**src/rtl/serial_add_pkg.sv**
```systemverilog
// Shared definitions for the bit-serial adder controller.
package serial_add_pkg;

  typedef enum logic [1:0] {
    IDLE = 2'b00,
    RUN  = 2'b01,
    DONE = 2'b10
  } state_t;

  localparam int WIDTH_DEFAULT = 8;

  // Scan chain length: state (2) + counter + carry (1) + a_sh, b_sh, res.
  function automatic int scan_len(input int width, input int cnt_w);
    return 3 + cnt_w + 3 * width;
  endfunction

endpackage

```
**src/rtl/serial_add_ctrl_fa_cell.sv**
```systemverilog
// Combinational one-bit full adder.
module fa_cell (
  input  logic A,
  input  logic B,
  input  logic C,
  output logic Sum,
  output logic Carry
);

  // Sum and majority carry of the three input bits.
  always_comb begin
    Sum   = A ^ B ^ C;
    Carry = (A & B) | (A & C) | (B & C);
  end

endmodule

```
**src/rtl/serial_add_ctrl.sv**
```systemverilog
// Bit-serial adder controller: operands accepted via valid/ready, added
// LSB-first through a single full-adder cell, result offered via valid/ready.
// Optional scan chain over all flops when SERIAL_ADD_SCAN_EN is defined.
module serial_add_ctrl
  import serial_add_pkg::*;
#(
  parameter int WIDTH = WIDTH_DEFAULT
) (
  input  logic             Clock,
  input  logic             Reset_n,
  input  logic             in_valid,
  output logic             in_ready,
  input  logic [WIDTH-1:0] op_a,
  input  logic [WIDTH-1:0] op_b,
  input  logic             cin,
  output logic             out_valid,
  input  logic             out_ready,
  output logic [WIDTH-1:0] out_sum,
  output logic             out_carry,
`ifdef SERIAL_ADD_SCAN_EN
  input  logic             Scan_en,
  input  logic             Scan_in,
  output logic             Scan_out,
`endif
  output logic             busy
);

  localparam int CNT_W = $clog2(WIDTH);
  localparam logic [CNT_W-1:0] LAST = CNT_W'(WIDTH - 1);

  state_t           state, state_nxt;
  logic [CNT_W-1:0] cnt;
  logic             carry;
  logic [WIDTH-1:0] a_sh, b_sh, res;
  logic             fa_sum, fa_carry;

  fa_cell u_fa (
    .A     (a_sh[0]),
    .B     (b_sh[0]),
    .C     (carry),
    .Sum   (fa_sum),
    .Carry (fa_carry)
  );

`ifdef SERIAL_ADD_SCAN_EN
  localparam int SCAN_L = scan_len(WIDTH, CNT_W);
  logic [SCAN_L-1:0] chain, chain_nxt;

  // Scan_in enters at the state MSB; res[0] is the chain tail.
  always_comb begin
    chain     = {state, cnt, carry, a_sh, b_sh, res};
    chain_nxt = {Scan_in, chain[SCAN_L-1:1]};
  end

  assign Scan_out = res[0];
`endif

  // Next-state decode and handshake outputs.
  always_comb begin
    state_nxt = state;
    in_ready  = 1'b0;
    out_valid = 1'b0;
    busy      = 1'b0;
    out_sum   = '0;
    out_carry = 1'b0;
    case (state)
      IDLE: begin
        in_ready = 1'b1;
        if (in_valid) state_nxt = RUN;
      end
      RUN: begin
        busy = 1'b1;
        if (cnt == LAST) state_nxt = DONE;
      end
      DONE: begin
        busy      = 1'b1;
        out_valid = 1'b1;
        out_sum   = res;
        out_carry = carry;
        if (out_ready) state_nxt = IDLE;
      end
      default: state_nxt = IDLE;
    endcase
  end

  // State register and serial datapath; scan shift overrides functional update.
  always_ff @(posedge Clock or negedge Reset_n) begin
    if (!Reset_n) begin
      state <= IDLE;
      cnt   <= '0;
      carry <= 1'b0;
      a_sh  <= '0;
      b_sh  <= '0;
      res   <= '0;
    end else
`ifdef SERIAL_ADD_SCAN_EN
    if (Scan_en) begin
      state <= state_t'(chain_nxt[SCAN_L-1 -: 2]);
      cnt   <= chain_nxt[SCAN_L-3 -: CNT_W];
      carry <= chain_nxt[3*WIDTH];
      a_sh  <= chain_nxt[3*WIDTH-1 -: WIDTH];
      b_sh  <= chain_nxt[2*WIDTH-1 -: WIDTH];
      res   <= chain_nxt[WIDTH-1:0];
    end else
`endif
    begin
      state <= state_nxt;
      case (state)
        IDLE: begin
          if (in_valid) begin
            a_sh  <= op_a;
            b_sh  <= op_b;
            carry <= cin;
            cnt   <= '0;
          end
        end
        RUN: begin
          res   <= {fa_sum, res[WIDTH-1:1]};
          carry <= fa_carry;
          a_sh  <= a_sh >> 1;
          b_sh  <= b_sh >> 1;
          // Hold at the last count so it never runs past WIDTH-1.
          if (cnt != LAST) cnt <= cnt + 1'b1;
        end
        default: ;
      endcase
    end
  end

endmodule

```
**config.mk**
```make
export PLATFORM = asap7
export DESIGN_NAME = serial_add_ctrl
export DESIGN_NICKNAME = d
export VERILOG_FILES = /design/src/rtl/serial_add_pkg.sv /design/src/rtl/serial_add_ctrl_fa_cell.sv /design/src/rtl/serial_add_ctrl.sv
export SDC_FILE = /design/constraint.sdc
export NUM_CORES = 1
export LEC_CHECK = 0
export BUFFER_PORTS_ARGS = -buffer_cell BUFx2_ASAP7_75t_R
export CAP_MARGIN = 20
export CELL_PAD_IN_SITES_DETAIL_PLACEMENT = 0
export CELL_PAD_IN_SITES_GLOBAL_PLACEMENT = 1
export CORE_MARGIN = 0.75
export CORE_UTILIZATION = 48
export CORNER = TC
export DETAILED_ROUTE_END_ITERATION = 8
export PLACE_DENSITY = 0.91
export SETUP_SLACK_MARGIN = 40.0
export SYNTH_ARGS = -nofsm -noshare
export SYNTH_HDL_FRONTEND = slang
export SYNTH_SLANG_ARGS = --single-unit
```
**constraint.sdc**
```tcl
# times in ps, capacitances in fF
create_clock -name Clock -period 385 [get_ports Clock]
set_input_delay 19.25 -clock Clock [delete_from_list [all_inputs] [get_ports Clock]]
set_output_delay 19.25 -clock Clock [all_outputs]
set_load 2 [all_outputs]
```
==> metrics.txt, run 1 <==
gp weighted congestion about 0.53; clk slew on worst S/H paths around 27 ps; wire length on M3 207 µm; Die X roughly 8.4 µm; Syn Area/Cell approximately 0.15 µm²; Filler cells approximately 270; remaining antenna violation count 0; Buffers on Ports 32; Synth cell types 24; largest net degree at the start of global routing 31; DRT iter0 DRCs 39; Leakage 17.8 nW; CTS Sinks 30; Worst setup SP type flip-flop; dpl cells roughly 260; DP HPWL a little under 300 µm; synthesized instance count between 150 and 200; first-pass GRT wire length about 710 µm; status finished clean; CP arrival 310 ps; Syn-to-layout area delta 21.5%; Die Y 8.44 µm; Slew Limit Fails 0; Routed wire per std cell 1.56 µm; post-synthesis sequential area ratio 0.492; Post-Synthesis Cell Area about 23 µm²; row cnt 25; Max-cap violations 0; # IOs 33; DR vias 1732; Worst Setup End Kind output pin; Initial Util 0.495; Power Dens Cells 14800 nW/µm²; final setup fails 0; RSZ-0062 raised after global routing false; setup TNS 0 ps; critical path type reg -> out; die area a little over 70 µm²; Skew-Pair Late Insertion Delay 49 ps; CORE AREA 46.7 µm²; Worst Hold Class in -> async; remaining routing DRC violations 0; Hold Fails Final Rpt 0; Rel. slew slack 0.587; register bit total from synthesis 30; vias in the first global route about 1600; diodes inserted 0; Ys Warns 1; Finished Layout Cells about 270; Routed M2 length approximately 150 µm; fraction of layout cells with a size suffix above 1 0.271; H-tree levels 2; DR WL M4 about 38 µm; Tot GR Track Use 0.0803; vias per cell 6.39; CTS Hold Buffers Added 5; CTS max path bufs 2; Post-Route WL approximately 420 µm; number of buffers inserted during clock tree synthesis 5; crit path time final between 300 and 400 ps; worst-path maximum fanout 27; Slew @ Worst Pin between 100 and 150 ps; Critical Path RT between 300 and 400 ps; Post-CTS Setup Inserts 0; Nets around 240; Worst VDD drop approximately 3.5 mV; fmax between 3000 and 4000 MHz; Worst Skew between 3 and 4 ps; period utilization 0.855; drt first pass iters 2; TritonCTS clock tree done; post-CTS sizing 0; global route total overflow 0; clock root cell BUFx2
## cell usage in the layout, fill, tap and decap left out
master       instances
AOI21x1              9
AO22x1               3
INVx3                1
AND3x1              25
AND4x1               1
FAx1                 1
OAI22x1              1
AO21x1              17
AOI211x1             1
NAND2x1              3
OR4x1                1
NOR2x1              10
AO32x1               3
TIEHIx1             30
OR3x1                2
OAI21x1              1
BUFx2               44
BUFx3                2
AND2x2               1
INVx1               23
AO22x2              12
DFFASRHQNx1         30
## Yosys cell counts, drive strengths merged
cell / instances / share of area
OAI21: 1 / 0.0051
OR3: 2 / 0.0076
AO22: 15 / 0.093
BUF: 12 / 0.049
NOR2: 10 / 0.038
AOI211: 1 / 0.0076
AO32: 3 / 0.015
INV: 24 / 0.047
AND3: 25 / 0.095
AO21: 17 / 0.064
AND4: 1 / 0.0044
OR4: 1 / 0.0044
FA: 1 / 0.0088
NAND2: 3 / 0.011
DFFASRHQN: 30 / 0.49
TIEHI: 1 / 0.0019
AND2: 1 / 0.0038
OAI22: 1 / 0.0063
AOI21: 9 / 0.045
## registers in the layout, summed over array words and instances, names as in the netlist
name and count:
state 2, cnt 3, carry 1, res 8, a_sh 8, b_sh 8
## area by class of cell
| type | instances | area (µm²) | share of cell area |
|---|---|---|---|
| Inverter | 24 | 1.08 | 0.0384 |
| Tie cell | 30 | 1.31 | 0.0468 |
| Sequential cell | 30 | 11.4 | 0.405 |
| Clock buffer | 7 | 0.510 | 0.0182 |
| Timing Repair Buffer | 39 | 2.87 | 0.102 |
| Multi-Input combinational cell | 91 | 9.46 | 0.337 |
| Tap cell | 50 | 1.46 | 0.0519 |
## cell families after synthesis
kind of cell | Yosys count | synth area share
buffers and inverters | 36 | 0.0960
other | 1 | 0.00189
adder cells (fa/ha/maj) | 1 | 0.00884
AND/OR/NAND/NOR | 43 | 0.164
flip-flops | 30 | 0.492
AO/OA/AOI/OAI | 47 | 0.237
## final timing paths
kind / slack, ps / start / depth (start not counted) / to
hold reg to reg: 61 / res[0] / 1 / res[0]
setup / recovery: 56 / state[0] / 4 / busy
setup reg to reg: 103 / state[0] / 3 / a_sh[7]
max in group asynchronous: 349 / Reset_n / 2 / a_sh[1]
min in group Clock: 6 / out_ready / 4 / state[1]
hold / removal: 3 / Reset_n / 2 / res[1]
## worst max-delay path, cell delays in order (launching register included)
cell	delay (ps)
DFFASRHQNx1	90
INVx3	46
NAND2x1	77
NAND2x1	17
BUFx2	27
## routing by layer
| metal | vias to the layer above | global-route usage | share of wire |
|---|---|---|---|
| M6 | 0 | 0 | 0 |
| M5 | 0 | 0.0316 | 0.062 |
| M4 | 32 | 0.0294 | 0.090 |
| M7 | - | 0 | 0 |
| M2 | 962 | 0.177 | 0.36 |
| M1 | 630 | - | - |
| M3 | 108 | 0.157 | 0.49 |
## through the flow
| step | hold WS, ps | setup slack, ps | area, µm² | power (mW) | util |
|---|---|---|---|---|---|
| floorplan | -1.91 | 188 | 24.4 | 0.350 | - |
| global placement | 31.3 | 115 | 27.2 | 0.365 | 0.583 |
| detailed placement | 31.8 | 108 | 27.2 | 0.369 | 0.583 |
| CTS | 4.31 | 59.4 | 28.1 | 0.415 | 0.602 |
| global route | 2.41 | 43.8 | 28.1 | 0.433 | 0.602 |
| finish | 3.46 | 56.0 | 28.1 | 0.415 | 0.602 |
## power by group
group	switching, mW	total [mW]	internal (mW)
clock	0.0290	0.0472	0.0183
combinational	0.107	0.197	0.0894
sequential	0.0312	0.172	0.140
total	0.167	0.415	0.248
(Power assumes the default switching activity.)
==> inputs of run 2 (changes only) <==
--- a/config.mk
+++ b/config.mk
@@ -13,6 +13,7 @@
 export CORE_UTILIZATION = 48
 export CORNER = TC
 export DETAILED_ROUTE_END_ITERATION = 8
+export MAX_ROUTING_LAYER = M5
 export PLACE_DENSITY = 0.91
 export SETUP_SLACK_MARGIN = 40.0
 export SYNTH_ARGS = -nofsm -noshare
==> metrics.txt, run 2 (synthesis results as in run 1) <==
status finished clean; Leakage 17.8 nW (unchanged); CP arrival 306 ps (-3 ps); Buffers on Ports 32 (unchanged); period utilization 0.846 (-0.00871); commonest non-fill, non-tap cell in the layout BUFx2; wire length on M3 198 µm (-4.3%); TritonCTS clock tree done; Top Usage Layer GRT M2; R2R depth 3 (unchanged); biggest regs a_sh x8, b_sh x8, res x8; Crit path max-delay family flip-flops; Critical Path Start state[0]; Most common cell on crit path NAND2x1; row cnt 25 (unchanged); Final Util 0.602 (unchanged); Die X 8.44 µm (unchanged); Worst Hold Class in -> async; Initial Util 0.495 (unchanged); Worst setup SP type flip-flop; CP Depth 4 (unchanged); worst reg2reg setup slack 104 ps (+2 ps); Post-Route WL 409 µm (-3.1%); crit path time final 326 ps (-3.35 ps); Routed M2 length 147 µm (-2.0%); CORE AREA 46.7 µm² (unchanged); clock root cell BUFx2; drt first pass iters 2 (unchanged); Final Power 414 µW (-0.31%); fmax 3070 MHz (+1.0%); M4 Resource Use GR 0.0264 (-0.00300); H-tree levels 2 (unchanged); CTS Sinks 30 (unchanged); remaining routing DRC violations 0 (unchanged); most frequent cells in the layout BUFx2 (44), DFFASRHQNx1 (30), TIEHIx1 (30), AND3x1 (25), INVx1 (23); capture point of the worst reg-to-reg path a_sh[7]; max incr delay on CP 91 ps (about the same); clk slew on worst S/H paths 28 ps (about the same); M2 usage 0.178 (+0.000660); # IOs 33 (unchanged); DR vias 1703 (-1.7%); Hold Fails Final Rpt 0 (unchanged); Power Dens Cells 14800 nW/µm² (-0.31%); DR WL M4 38 µm (unchanged); worst slack, placed 108 ps (-0.393 ps); Worst R2R Start state[0]; Slew Limit Fails 0 (unchanged); diodes inserted 0 (unchanged); Worst Setup End Kind output pin; Nets 243 (unchanged); Worst Skew 4.25 ps (+0.370 ps); DP HPWL 293 µm (-0.61%); RSZ-0062 raised after global routing false; gp weighted congestion 0.601 (+14%); Skew-Pair Late Insertion Delay 49 ps (about the same); Die Y 8.44 µm (unchanged); Filler cells 242 (-9.0%); DRT iter0 DRCs 51 (+31%); die area 71.2 µm² (unchanged); Worst setup endpoint busy; worst-path maximum fanout 27 (unchanged); FF/Latch Area 11.4 µm² (unchanged); Syn-to-layout area delta 21.5% (unchanged); Max-cap violations 0 (unchanged); Tot GR Track Use 0.103 (+0.0223); setup TNS 0 ps (unchanged); CTS max path bufs 2 (unchanged); Multi-input gate area 9.46 µm² (unchanged); largest net degree at the start of global routing 31 (unchanged); vias in the first global route 1575 (-2.8%); final setup fails 0 (unchanged); Rel. slew slack 0.589 (+0.00227); Final WS setup 59.3 ps (+3.35 ps); CP cell instances INVx3 -> NAND2x1 -> NAND2x1 -> BUFx2; Worst VDD drop 3.26 mV (-7.8%); remaining antenna violation count 0 (unchanged); fraction of layout cells with a size suffix above 1 0.271 (unchanged); Routed wire per std cell 1.51 µm (-3.1%); number of buffers inserted during clock tree synthesis 5 (unchanged); Critical Path RT 366 ps (about the same); global route total overflow 0 (unchanged); vias per cell 6.28 (-1.7%); critical path type reg -> out; grt M3 use 0.146 (-0.0111); worst path bufs/invs 2 (unchanged); first-pass GRT wire length 691 µm (-2.5%); Slew @ Worst Pin 132 ps (-0.728 ps); Slowest cell on crit path DFFASRHQNx1
[run 2: cell counts in the layout (fill, tap and decap cells not counted)]
No cell type changed its count.
[run 2: metal layers]
layer	up-vias	part of all wire
M1	630	-
M2	933	0.36
M3	108	0.48
M4	32	0.093
M5	0	0.059
M6	0	0
M7	-	0
[run 2: worst min path at each step]
stage / startpoint / endpoint / slack [ps] / cells after the start
2_1_floorplan: Reset_n / a_sh[0] / -2 / 0
3_3_place_gp: out_ready / state[1] / 31 / 2
3_5_place_dp: out_ready / state[1] / 32 / 2
4_1_cts: Reset_n / res[1] / 4 / 2
5_1_grt: out_ready / state[1] / 3 / 4
6_report: Reset_n / res[1] / 2 / 2
[run 2: final cells by class]
class | count | share of cell area
clock buffers | 7 | 0.0182
inverters | 24 | 0.0384
multi-input cells | 91 | 0.337
flip-flops and latches | 30 | 0.405
well taps | 50 | 0.0519
tie cells | 30 | 0.0468
repair buffers | 39 | 0.102
[run 2: report_power, final]
group	leakage (nW)	switching, mW	internal (mW)
clock network	0.477	0.0289	0.0183
registers	5.08	0.0308	0.140
logic	12.2	0.106	0.0894
[run 2: repair_timing]
action,in CTS,in global routing
hold buffers,5,0
gates resized for setup,0,0
hold endpoints to repair,33,0
setup buffers,0,0
[run 2: through the flow]
step / hold slack (ps) / std cells / instance area [µm²]
2_1_floorplan: -1.91 / 187 / 24.4
3_3_place_gp: 31.4 / 259 / 27.2
3_5_place_dp: 31.8 / 259 / 27.2
4_1_cts: 3.90 / 271 / 28.1
5_1_grt: 3.03 / 271 / 28.1
6_report: 1.86 / 271 / 28.1
==> inputs of run 3 (changes only) <==
--- a/config.mk
+++ b/config.mk
@@ -10,11 +10,11 @@
 export CELL_PAD_IN_SITES_DETAIL_PLACEMENT = 0
 export CELL_PAD_IN_SITES_GLOBAL_PLACEMENT = 1
 export CORE_MARGIN = 0.75
-export CORE_UTILIZATION = 48
+export CORE_UTILIZATION = 44
 export CORNER = TC
 export DETAILED_ROUTE_END_ITERATION = 8
 export MAX_ROUTING_LAYER = M5
-export PLACE_DENSITY = 0.91
+export PLACE_DENSITY = 0.85
 export SETUP_SLACK_MARGIN = 40.0
 export SYNTH_ARGS = -nofsm -noshare
 export SYNTH_HDL_FRONTEND = slang
==> constraint.sdc (replaced) <==
# times in ps, capacitances in fF
create_clock -name Clock -period 310 [get_ports Clock]
set_input_delay 15.5 -clock Clock [delete_from_list [all_inputs] [get_ports Clock]]
set_output_delay 15.5 -clock Clock [all_outputs]
set_load 2 [all_outputs]
==> metrics.txt, run 3 (synthesis results as in run 1) <==
status finished clean; Initial Util 0.455 (-0.0404); CORE AREA 50.8 µm² (+8.9%); R2R depth 3 (unchanged); largest net degree at the start of global routing 30 (-3.2%); TritonCTS clock tree done; Routed M2 length 171 µm (+16%); Routed wire per std cell 1.45 µm (-4.0%); fmax 3750 MHz; remaining routing DRC violations 0 (unchanged); Skew-Pair Late Insertion Delay 50 ps (about the same); Slew Limit Fails 0 (unchanged); Syn-to-layout area delta 28.2%; Post-Route WL 416 µm (+1.7%); Worst setup SP type flip-flop; CTS Sinks 30 (unchanged); Slew @ Worst Pin 124 ps (-7.93 ps); global route total overflow 0 (unchanged); Leakage 19.7 nW (+11%); vias per cell 5.92 (-5.8%); Tot GR Track Use 0.0888 (-0.0139); Nets 256 (+5.3%); diodes inserted 0 (unchanged); fraction of layout cells with a size suffix above 1 0.323 (+0.0519); CP arrival 251 ps (-55 ps); row cnt 26 (+4.0%); Final Util 0.583 (-0.0189); most frequent cells in the layout BUFx2 (48), DFFASRHQNx1 (30), TIEHIx1 (30), AND3x1 (25), INVx1 (23); remaining antenna violation count 0 (unchanged); biggest regs a_sh x8, b_sh x8, res x8; commonest non-fill, non-tap cell in the layout BUFx2; Die X 8.74 µm (+3.7%); critical path type reg -> out; gp weighted congestion 0.548 (-8.9%); worst-path maximum fanout 11 (-59%); Worst Hold Class in -> async; first-pass GRT wire length 662 µm (-4.2%); setup TNS 0 ps (unchanged); Worst Setup End Kind output pin; Power Dens Cells 19000 nW/µm² (+29%); period utilization 0.860; vias in the first global route 1558 (-1.1%); number of buffers inserted during clock tree synthesis 5 (unchanged); Filler cells 275 (+14%); CTS max path bufs 2 (unchanged); DR vias 1699 (-0.23%); Critical Path RT 295 ps (-71 ps); drt first pass iters 2 (unchanged); die area 76.5 µm² (+7.4%); DP HPWL 275 µm (-6.3%); H-tree levels 2 (unchanged); final setup fails 0 (unchanged); Max-cap violations 0 (unchanged); Worst Skew 4.71 ps (+0.455 ps); DRT iter0 DRCs 22 (-57%); Worst VDD drop 3.71 mV (+14%); DR WL M4 26 µm (-32%); RSZ-0062 raised after global routing true; Hold Fails Final Rpt 0 (unchanged); Buffers on Ports 32 (unchanged); Rel. slew slack 0.614 (+0.0248); wire length on M3 194 µm (-2.0%); crit path time final roughly 270 ps; Final Power 562 µW (+36%); clock root cell BUFx2; # IOs 33 (unchanged); clk slew on worst S/H paths 29 ps (about the same); Die Y 8.74 µm (+3.7%)
-- run 3: changes by cell type in the layout (fill, tap and decap cells not counted), moves of 2 or more --
| cell | delta |
|---|---|
| NAND2x1 | -2 |
| BUFx2 | +4 |
| NAND2x2 | +2 |
| BUFx3 | +7 |
-- run 3: timing repair --
item,in CTS,in global routing
resized for setup,2,1
hold buffers,8,2
endpoints found under the hold margin,33,2
setup buffers,0,6
setup endpoints to repair,10,1
pin swaps,0,2
cloned,0,1
-- run 3: area by class of cell --
class,instances,area [µm²],share of cell area
Tie cell,30,1.31,0.0443
Clock buffer,8,0.816,0.0276
Timing Repair Buffer,51,3.85,0.130
Tap cell,52,1.52,0.0512
Inverter,24,1.09,0.0369
Timing Repair inverter,1,0.0583,0.00197
Sequential cell,30,11.4,0.384
Multi-Input combinational cell,91,9.58,0.324
-- run 3: where the power goes --
group	switching, mW	total [mW]	internal, mW	leakage (nW)
Clock	0.0384	0.0821	0.0437	0.955
Sequential	0.0337	0.208	0.174	5.08
Combinational	0.144	0.272	0.128	13.7
Total	0.216	0.562	0.346	19.7
-- run 3: per-stage QoR --
step,setup WS (ps),instance area [µm²],hold slack [ps],instances
floorplan,115,24.4,-5.66,187
global placement,63.3,27.3,28.4,262
detailed placement,62.6,27.3,28.7,262
CTS,36.2,28.9,0.313,278
global route,32.1,29.6,3.92,287
finish,43.5,29.6,3.90,287
-- run 3: critical path, stage by stage, from the launching register on --
cell and delay (ps):
DFFASRHQNx1 82, BUFx3 38, NAND2x2 36, NOR2x1 19, BUFx2 25
-- run 3: metal layers --
layer	vias to the layer above	track usage	share of wire
M7	-	-	0
M6	0	-	0
M5	0	0.0310	0.058
M4	32	0.0258	0.063
M3	92	0.122	0.47
M2	918	0.158	0.41
M1	657	-	-
-- run 3: path summary, 6_finish.rpt --
| kind | slack [ps] | start | end |
|---|---|---|---|
| min in group Clock | 12 | op_b[5] | b_sh[5] |
| worst max-delay path | 43 | state[0] | out_sum[3] |
| max in group asynchronous | 231 | Reset_n | state[0] |
| worst min-delay path | 4 | Reset_n | res[1] |
| worst max register to register | 72 | state[0] | b_sh[0] |
| worst min register to register | 60 | res[0] | res[0] |
